--- src/rtl/surf_command_framer.sv ---
// Frames runcmd, trigger and firmware streams into one 32-bit command word per PERIOD cycles.
// Optional SURF_CMD_PARITY_EN: odd parity in bit [0], sequence shrinks to 2 bits in [2:1].
module surf_command_framer #(
    parameter int unsigned PERIOD        = 8,
    parameter int unsigned RUNCMD_BITS   = 2,
    parameter int unsigned TRIG_BITS     = 15,
    parameter logic [31:0] TRAIN_PATTERN = 32'hA55A3CC3
) (
    input  logic                   sysclk_i,
    input  logic                   sysclk_rstn_i,
    input  logic                   enable_i,
    input  logic                   train_i,
    input  logic [RUNCMD_BITS-1:0] runcmd_tdata,
    input  logic                   runcmd_tvalid,
    output logic                   runcmd_tready,
    input  logic [TRIG_BITS-1:0]   trig_tdata,
    input  logic                   trig_tvalid,
    output logic                   trig_tready,
    input  logic [7:0]             fw_tdata,
    input  logic                   fw_tvalid,
    output logic                   fw_tready,
    input  logic [1:0]             fw_mark_i,
    output logic                   fw_marked_o,
    output logic                   sync_o,
    output logic [31:0]            cmd_o,
    output logic                   cmd_load_o
);

    localparam int unsigned PW = $clog2(PERIOD);

`ifdef SURF_CMD_PARITY_EN
    localparam int unsigned SEQ_W = 2;
`else
    localparam int unsigned SEQ_W = 3;
`endif

    localparam logic [PW-1:0] PH_LAST = PW'(PERIOD - 1);
    localparam logic [PW-1:0] PH_CAP  = PW'(PERIOD - 2);
    localparam logic [PW-1:0] PH_PRE  = PW'(PERIOD - 3);

    typedef enum logic [1:0] {
        StIdle,
        StRun,
        StTrain
    } state_e;

    state_e                 state_q, state_d;
    logic [PW-1:0]          phase_q;
    logic [SEQ_W-1:0]       seq_q, seq_d;

    logic [RUNCMD_BITS-1:0] rc_q;
    logic                   trig_v_q;
    logic [TRIG_BITS-1:0]   trig_q;
    logic                   fw_v_q;
    logic [7:0]             fw_q;
    logic [1:0]             mark_q;

    logic                   ready_q;
    logic                   sync_q;
    logic                   load_q;
    logic                   marked_q;
    logic [31:0]            cmd_q;

    logic                   at_last;
    logic                   rc_take, trig_take, fw_take;
    logic [31:0]            run_word;
    logic [31:0]            word_d;

    always_comb begin
        at_last   = (phase_q == PH_LAST);
        rc_take   = ready_q && runcmd_tvalid;
        trig_take = ready_q && trig_tvalid;
        fw_take   = ready_q && fw_tvalid;

        // Train wins over enable; otherwise enable alone picks RUN vs IDLE.
        if (train_i) begin
            state_d = StTrain;
        end else if (enable_i) begin
            state_d = StRun;
        end else begin
            state_d = StIdle;
        end

        if (state_q == StIdle && state_d == StRun) begin
            seq_d = '0;
        end else if (state_q == StRun) begin
            seq_d = seq_q + SEQ_W'(1);
        end else begin
            seq_d = seq_q;
        end

`ifdef SURF_CMD_PARITY_EN
        run_word    = {rc_q, trig_v_q, trig_q, fw_v_q, fw_q, mark_q, seq_q, 1'b0};
        run_word[0] = ~(^run_word[31:1]);
`else
        run_word = {rc_q, trig_v_q, trig_q, fw_v_q, fw_q, mark_q, seq_q};
`endif

        unique case (state_q)
            StRun:   word_d = run_word;
            StTrain: word_d = TRAIN_PATTERN;
            default: word_d = 32'h0;
        endcase
    end

    always_ff @(posedge sysclk_i) begin
        if (!sysclk_rstn_i) begin
            state_q  <= StIdle;
            phase_q  <= '0;
            seq_q    <= '0;
            rc_q     <= '0;
            trig_v_q <= 1'b0;
            trig_q   <= '0;
            fw_v_q   <= 1'b0;
            fw_q     <= '0;
            mark_q   <= '0;
            ready_q  <= 1'b0;
            sync_q   <= 1'b0;
            load_q   <= 1'b0;
            marked_q <= 1'b0;
            cmd_q    <= '0;
        end else begin
            phase_q  <= at_last ? '0 : phase_q + PW'(1);
            // Registered so tready is high exactly during the PERIOD-2 cycle.
            ready_q  <= (state_q == StRun) && (phase_q == PH_PRE);
            sync_q   <= at_last;
            load_q   <= at_last;
            marked_q <= at_last && (state_q == StRun) && (mark_q != 2'b00);

            if (phase_q == PH_CAP) begin
                rc_q     <= rc_take ? runcmd_tdata : '0;
                trig_v_q <= trig_take;
                trig_q   <= trig_take ? trig_tdata : '0;
                fw_v_q   <= fw_take;
                fw_q     <= fw_take ? fw_tdata : '0;
                mark_q   <= fw_take ? fw_mark_i : 2'b00;
            end

            if (at_last) begin
                cmd_q   <= word_d;
                state_q <= state_d;
                seq_q   <= seq_d;
            end
        end
    end

    assign runcmd_tready = ready_q;
    assign trig_tready   = ready_q;
    assign fw_tready     = ready_q;
    assign sync_o        = sync_q;
    assign cmd_load_o    = load_q;
    assign fw_marked_o   = marked_q;
    assign cmd_o         = cmd_q;

endmodule
--- config.mk ---
export PLATFORM = asap7
export DESIGN_NAME = surf_command_framer
export DESIGN_NICKNAME = d
export VERILOG_FILES = /design/src/rtl/surf_command_framer.sv
export SDC_FILE = /design/constraint.sdc
export NUM_CORES = 1
export LEC_CHECK = 0
export BUFFER_PORTS_ARGS = -buffer_cell BUFx2_ASAP7_75t_R
export CORE_AREA = 1.5 1.5 10 10.2
export CORNER = BC
export CTS_CLUSTER_DIAMETER = 25
export CTS_CLUSTER_SIZE = 40
export DETAILED_ROUTE_END_ITERATION = 6
export DIE_AREA = 0 0 11.5 11.7
export MAX_ROUTING_LAYER = M5
export PLACE_DENSITY = 0.81
export RECOVER_POWER = 100
export SYNTH_ARGS = -nofsm -noshare
export SYNTH_HDL_FRONTEND = slang
export SYNTH_SLANG_ARGS = --single-unit
export TNS_END_PERCENT = 5
--- constraint.sdc ---
# times in ps, capacitances in fF
create_clock -name sysclk_i -period 430 [get_ports sysclk_i]
set_input_delay 21.5 -clock sysclk_i [delete_from_list [all_inputs] [get_ports sysclk_i]]
set_output_delay 21.5 -clock sysclk_i [all_outputs]
set_load 5 [all_outputs]
==> results.ini, run 1 <==
[run_status]
status = finished clean

[grt]
grt_pass1_vias = 2768
gr-total-overflow = 0
grt_util_all_layers_pct = 9.22
grt_max_degree = 45
grt_pass1_wl_mm = 1.26

[floorplan]
die_x_um = 11.5
start_util_pct = 56.6
ios = 72
dieArea_um2 = 135
die_h_um = 11.7
fp-row-count = 31
core-area_um2 = 71.0

[setup_path]
worst-setup-path-type = reg2reg
r2r_start = phase_q[0]$_SDFF_PP0_
crit_chain = OR2x2 -> OR5x1 -> BUFx2 -> OAI22x1
r2r-end = cmd_o[25]$_SDFFE_PN0P_
crit_required_ps = 464
crit_end = cmd_o[25]$_SDFFE_PN0P_
path_max_fanout = 27
reg2regPathDepth = 4
slowest_stage = OR5x1
r2r_slack_ps = 159
worst_setup_path_end_kind = register
startpoint_type = register
cp-startpoint = phase_q[0]$_SDFF_PP0_
cp_data_arrival_time_ps = 305
slowest_delay_ps = 113

[power]
combinationalPowerShare_pct = 6.1
p_seq_share_pct = 52.8
p_sw_uw = 112
p_int_uw = 368
power_frac_clock_pct = 41.2
powerDensity_nw_per_um2 = 9330
peakVddDrop_v = 0.00283
switching_share_pct = 23.3
p_leak_nw = 30.7
p_total_uw = 480

[route]
post_drt_via_cell_ratio = 6.12
drtPass1Iterations = 4
avgRoutedWirePerCell_um = 1.63
ant_nets = 0
drt_wl_total_um = 774
num_vias = 2906
remaining_drc_errors = 0
drt_iter0_drc = 116

[placed_design]
gp_congestion = 0.539
port_buffers = 71
dpl-instance-area_um2 = 45.2
post-dp-hpwl_um = 507

[cells_and_area]
final_util_pct = 72.5
multiInputGateArea_um2 = 14.0
fillers = 342
stdcell_area_um2 = 51.4
drive_gt1_share_pct = 44.8
regArea_um2 = 21.0
fin_nets = 442
area_delta_synth_final_pct = 28.0
antenna-diode-count = 0

[synthesis]
async_flop_share_pct = 0
synth.distinct_cells = 29
yosysMostFrequentCell = DFFHQNx1
syn-num-nets = 320
synth_cells = 286
avgSynthCellArea_um2 = 0.141
synth_common_cells = DFFHQNx1, INVx1, OAI22x1
yosys-top-cells-area = DFFHQNx1, OAI22x1, INVx1
synthesis.yosys.warnings = 1
synth-seq-cells = 72
synth_ff_type = DFFHQNx1
synth_top_area_share_pct = 52.2
synth_top_area_cell = DFFHQNx1
netlist_area_um2 = 40.2
ys_seq_area_share_pct = 52.2

[clocking]
cts_made_buffers = 9
cts.sinks = 72
clk_latency_ps = 47
clk_pin_slew_ps = 29
postCtsSetupRepairBufs = 0
ctsHoldBuffers = 59
cts_root_buf = BUFx2
cts_tree = built
htree_levels = 3
ctsResizeCount = 0
clockBufferDepth = 2

[sta]
tns_ps = 0
tightest_slew_ps = 214
clock-skew-final_ps = 4.92
holdWs_ps = 2.02
max-slew-margin-rel_pct = 33.0
rsz0062_at_grt = no
slew_violations = 0
fmax_ghz = 3.69
final.period_utilization_pct = 63.1
finalHoldViolations = 0
finalSetupViolCount = 0
min_period_ps = 271

[job]
drv_cap = 0

[worst_hold_path]
min_path_type = in2reg

## kinds of logic after synthesis
family / after synthesis / synth area share, %
compound gates: 70 / 22.2
xor+xnor: 2 / 0.798
buf+inv: 91 / 13.0
flops: 72 / 52.2
simple gates: 51 / 11.8
## sequential cells by signal, indices dropped and copies added (netlist names)
signal / count
trig_v_q: 1
fw_tready: 1
mark_q: 2
cmd_o: 32
fw_marked_o: 1
state_q: 2
seq_q: 3
cmd_load_o: 1
fw_v_q: 1
phase_q: 3
trig_q: 15
rc_q: 2
fw_q: 8
## worst min path at each step
stage | start | end | slack, ps | cells after the start
floorplan | train_i | state_q[1]$_SDFFE_PN0P_ | 24 | 1
global placement | fw_q[4]$_SDFFE_PN0P_ | cmd_o[9]$_SDFFE_PN0P_ | 35 | 1
detailed placement | seq_q[2]$_SDFFE_PN0P_ | cmd_o[2]$_SDFFE_PN0P_ | 35 | 1
CTS | enable_i | state_q[0]$_SDFFE_PN0P_ | 1 | 3
global route | enable_i | state_q[0]$_SDFFE_PN0P_ | 0.2 | 3
finish | enable_i | state_q[0]$_SDFFE_PN0P_ | 2 | 3
## critical path, delay by kind of cell, from the launching register on
family / cells / cell delay [ps]
AOI/OAI and AO/OA: 1 / 13
buffers and inverters: 1 / 48
DFF: 1 / 54
and+or+nand+nor: 2 / 139
## through the flow
step                instances  setup WS, ps
CTS                       475           164
finish                    475           159
global placement          400           148
floorplan                 286           251
detailed placement        400           146
global route              475           154
## power by group through the flow
stage | registers, mW | clock network (mW) | logic (mW)
global placement | 0.263 | 0 | 0.0176
detailed placement | 0.263 | 0 | 0.0176
floorplan | 0.263 | 0 | 0.0115
CTS | 0.253 | 0.198 | 0.0290
finish | 0.253 | 0.198 | 0.0291
global route | 0.253 | 0.206 | 0.0304
## cells in the final DEF (no fill, tap or decap)
master    netlist  routed
AND2x2          5       5
AND3x1          8       8
AND3x2          1       1
AND4x1          3       4
AND5x1          1       1
AO21x1          2       2
AO32x1         26      26
AO33x2          2       2
AOI21x1         1       1
BUFx2          12     141
BUFx24          0       2
BUFx3           3       1
DFFHQNx1       72      72
INVx1          70      70
INVx3           0       2
INVx5           0       1
INVx6           0       1
NAND2x1         2       2
NOR2x1          5       5
NOR3x1          1       1
OA211x2         2       2
OA21x2          7       7
OAI22x1        30      30
OR2x2          18      18
OR3x1           2       2
OR4x1           3       3
OR5x1           1       1
XOR2x2          2       2
## routing by layer
metal | up-vias | track usage [%] | wire length (µm)
M1 | 1206 | - | -
M2 | 1481 | 15.1 | 292
M3 | 172 | 14.1 | 363
M4 | 47 | 2.16 | 75
M5 | 0 | 3.25 | 43
M6 | 0 | - | 0
M7 | - | - | 0
## final cells by class
| class | instances | area share, % |
|---|---|---|
| clock buffers | 12 | 3.12 |
| clock inverters | 4 | 0.709 |
| inverters | 70 | 5.95 |
| multi-input cells | 123 | 27.2 |
| flip-flops and latches | 72 | 40.8 |
| well taps | 62 | 3.51 |
| repair buffers | 132 | 18.7 |
(Power assumes the default switching activity.)
==> run 2: changes to the inputs <==
Settings changed: CORE_AREA 1.5 1.5 10 10.2 to 1.5 1.5 10.3 10.5, DIE_AREA 0 0 11.5 11.7 to 0 0 11.8 12, PLACE_DENSITY 0.81 to 0.77.
Clock period 430 ps to 270 ps, I/O delays scaled along.
==> run 2 against run 1 <==
  * Wire length rose by 6.3%
  * Final cell count rose by 5.1%
  * Largest power group unchanged
  * Final area rose by 3.4%
  * Clock-buffer cell count rose by 2
  * Setup slack got worse by 99 ps
  * Clock skew fell by 0.95 ps
  * Largest cell class unchanged
  * Clock power rose by 65%
  * Sequential share of layout area fell by 1.4 points
==> results.ini, run 2 (synthesized netlist as in run 1, its figures left out) <==
[job]
drv_cap = 0  ; unchanged

[clocking]
ctsResizeCount = 0  ; unchanged
cts_root_buf = BUFx2  ; unchanged
htree_levels = 3  ; unchanged
clk_latency_ps = 47  ; about the same
cts.sinks = 72  ; unchanged
cts_tree = built  ; unchanged
cts_made_buffers = 9  ; unchanged
clk_pin_slew_ps = 26  ; was 29 ps
clockBufferDepth = 2  ; unchanged

[power]
powerDensity_nw_per_um2 = 14700  ; was 9330 nW/µm²
p_leak_nw = 32.1  ; was 30.7 nW
peakVddDrop_v = 0.00397  ; was 0.00283 V

[sta]
final.period_utilization_pct = 77.8  ; was 63.1%
clock-skew-final_ps = 3.97  ; was 4.92 ps
tightest_slew_ps = 112  ; was 214 ps
min_period_ps = 210  ; was 271 ps
finalHoldViolations = 0  ; unchanged
max-slew-margin-rel_pct = 65.1  ; was 33.0%
slew_violations = 0  ; unchanged
tns_ps = 0  ; unchanged
holdWs_ps = 1.55  ; was 2.02 ps
finalSetupViolCount = 0  ; unchanged
rsz0062_at_grt = no  ; unchanged
fmax_ghz = 4.76  ; was 3.69 GHz

[route]
ant_nets = 0  ; unchanged
remaining_drc_errors = 0  ; unchanged
drt_wl_total_um = 823  ; was 774 µm
drtPass1Iterations = 3  ; was 4
avgRoutedWirePerCell_um = 1.65  ; was 1.63 µm
drt_iter0_drc = 82  ; was 116
post_drt_via_cell_ratio = 6.06  ; was 6.12
num_vias = 3023  ; was 2906

[placed_design]
port_buffers = 71  ; unchanged
gp_congestion = 0.547  ; was 0.539
post-dp-hpwl_um = 554  ; was 507 µm
dpl.cell_count = 405  ; was 400
dpl-instance-area_um2 = 45.5  ; was 45.2 µm²

[setup_path]
r2r-end = cmd_o[24]$_SDFFE_PN0P_  ; was cmd_o[25]$_SDFFE_PN0P_
r2r_start = phase_q[0]$_SDFF_PP0_  ; unchanged
reg2regPathDepth = 5  ; was 4
cp_data_arrival_time_ps = 248  ; was 305 ps
slowest_delay_ps = 54  ; was 113 ps
startpoint_type = register  ; unchanged
worst_setup_path_end_kind = register  ; unchanged
r2r_slack_ps = 60  ; was 159 ps
path_max_fanout = 22  ; was 27
crit_chain = OR2x2 -> OR5x1 -> BUFx2 -> OAI22x1 -> OR2x2  ; was OR2x2 -> OR5x1 -> BUFx2 -> OAI22x1
crit_end = cmd_o[24]$_SDFFE_PN0P_  ; was cmd_o[25]$_SDFFE_PN0P_
crit_required_ps = 309  ; was 464 ps
worst-setup-path-type = reg2reg  ; unchanged
slowest_stage = DFFHQNx1  ; was OR5x1
cp_common_cell = OR2x2
cp-startpoint = phase_q[0]$_SDFF_PP0_  ; unchanged

[floorplan]
die_h_um = 12  ; was 11.7 µm
ios = 72  ; unchanged
die_x_um = 11.8  ; was 11.5 µm
core-area_um2 = 75.6  ; was 71.0 µm²
fp-row-count = 32  ; was 31
start_util_pct = 53.2  ; was 56.6%
dieArea_um2 = 142  ; was 135 µm²

[cells_and_area]
fillers = 366  ; was 342
finalNonFillerCells = 499  ; was 475
largest_reg_flops = 32  ; unchanged
stdcell_area_um2 = 53.2  ; was 51.4 µm²
antenna-diode-count = 0  ; unchanged
regArea_um2 = 21.0  ; unchanged
final_cell_mix = BUFx2, DFFHQNx1, INVx1  ; unchanged
fin_nets = 464  ; was 442
drive_gt1_share_pct = 47.6  ; was 44.8%
final_common_cell = BUFx2  ; unchanged
multiInputGateArea_um2 = 14.0  ; unchanged
area_delta_synth_final_pct = 32.4  ; was 28.0%

[grt]
grt_max_degree = 29  ; was 45
grt_util_all_layers_pct = 9.15  ; was 9.22%
gr-total-overflow = 0  ; unchanged
grt_pass1_vias = 2843  ; was 2768
grt_pass1_wl_mm = 1.30  ; was 1.26 mm

[run_status]
status = finished clean  ; unchanged

[worst_hold_path]
min_path_type = in2reg  ; unchanged

==> run 2: cell types whose count changed in the layout (fill, tap and decap cells not counted) <==
cell / before / now
BUFx2: 141 / 161
BUFx12: 0 / 3
BUFx24: 2 / 1
BUFx3: 1 / 2
BUFx4f: 0 / 1
INVx5: 1 / 0
INVx6: 1 / 0
==> run 2: worst min-delay path by stage <==
stage / start / end / depth (start not counted)
floorplan: train_i / state_q[1]$_SDFFE_PN0P_ / 1
global placement: trig_tdata[12] / trig_q[12]$_SDFFE_PN0P_ / 2
detailed placement: trig_tdata[10] / trig_q[10]$_SDFFE_PN0P_ / 2
CTS: trig_tdata[6] / trig_q[6]$_SDFFE_PN0P_ / 4
finish: trig_tdata[3] / trig_q[3]$_SDFFE_PN0P_ / 4
global route: trig_tdata[7] / trig_q[7]$_SDFFE_PN0P_ / 4
==> run 2: timing repair <==
action	4_1_cts	5_1_grt
setup buffers	0	0
hold buffers	69	9
hold endpoints to repair	31	9
==> run 2: through the flow <==
step | setup WS (ps) | power (mW) | utilization (%)
floorplan | 91.5 | 0.438 | -
global placement | 76.7 | 0.448 | 60.2
detailed placement | 73.3 | 0.449 | 60.2
CTS | 69.0 | 0.777 | 69.6
global route | 55.4 | 0.794 | 70.4
finish | 60.0 | 0.780 | 70.4
==> run 2: cell type report <==
type | instances | share of cell area (%)
clock inverter | 2 | 0.274
timing repair buffer | 154 | 21.2
sequential | 72 | 39.5
clock buffer | 14 | 3.59
inverter | 70 | 5.76
multi-input combinational | 123 | 26.3
tap | 64 | 3.51
==> run 2: report_power, final <==
part           switching (mW)  internal (mW)
clock network           0.145          0.181
logic                  0.0209         0.0292
registers             0.00250          0.401
total                   0.169          0.611
==> run 2: critical path, delay by kind of cell (launching register included) <==
kind / cells / cell delay, ps
AO/OA/AOI/OAI: 1 / 20
buffers and inverters: 1 / 45
flip-flops: 1 / 54
AND/OR/NAND/NOR: 3 / 79
==> run 2: metal layers <==
| metal | GRT usage [%] | routed length, µm | up-vias |
|---|---|---|---|
| M1 | - | - | 1250 |
| M2 | 16.3 | 330 | 1532 |
| M3 | 12.5 | 365 | 196 |
| M4 | 1.91 | 76 | 45 |
| M5 | 4.01 | 51 | 0 |
| M6 | - | 0 | 0 |
| M7 | - | 0 | - |
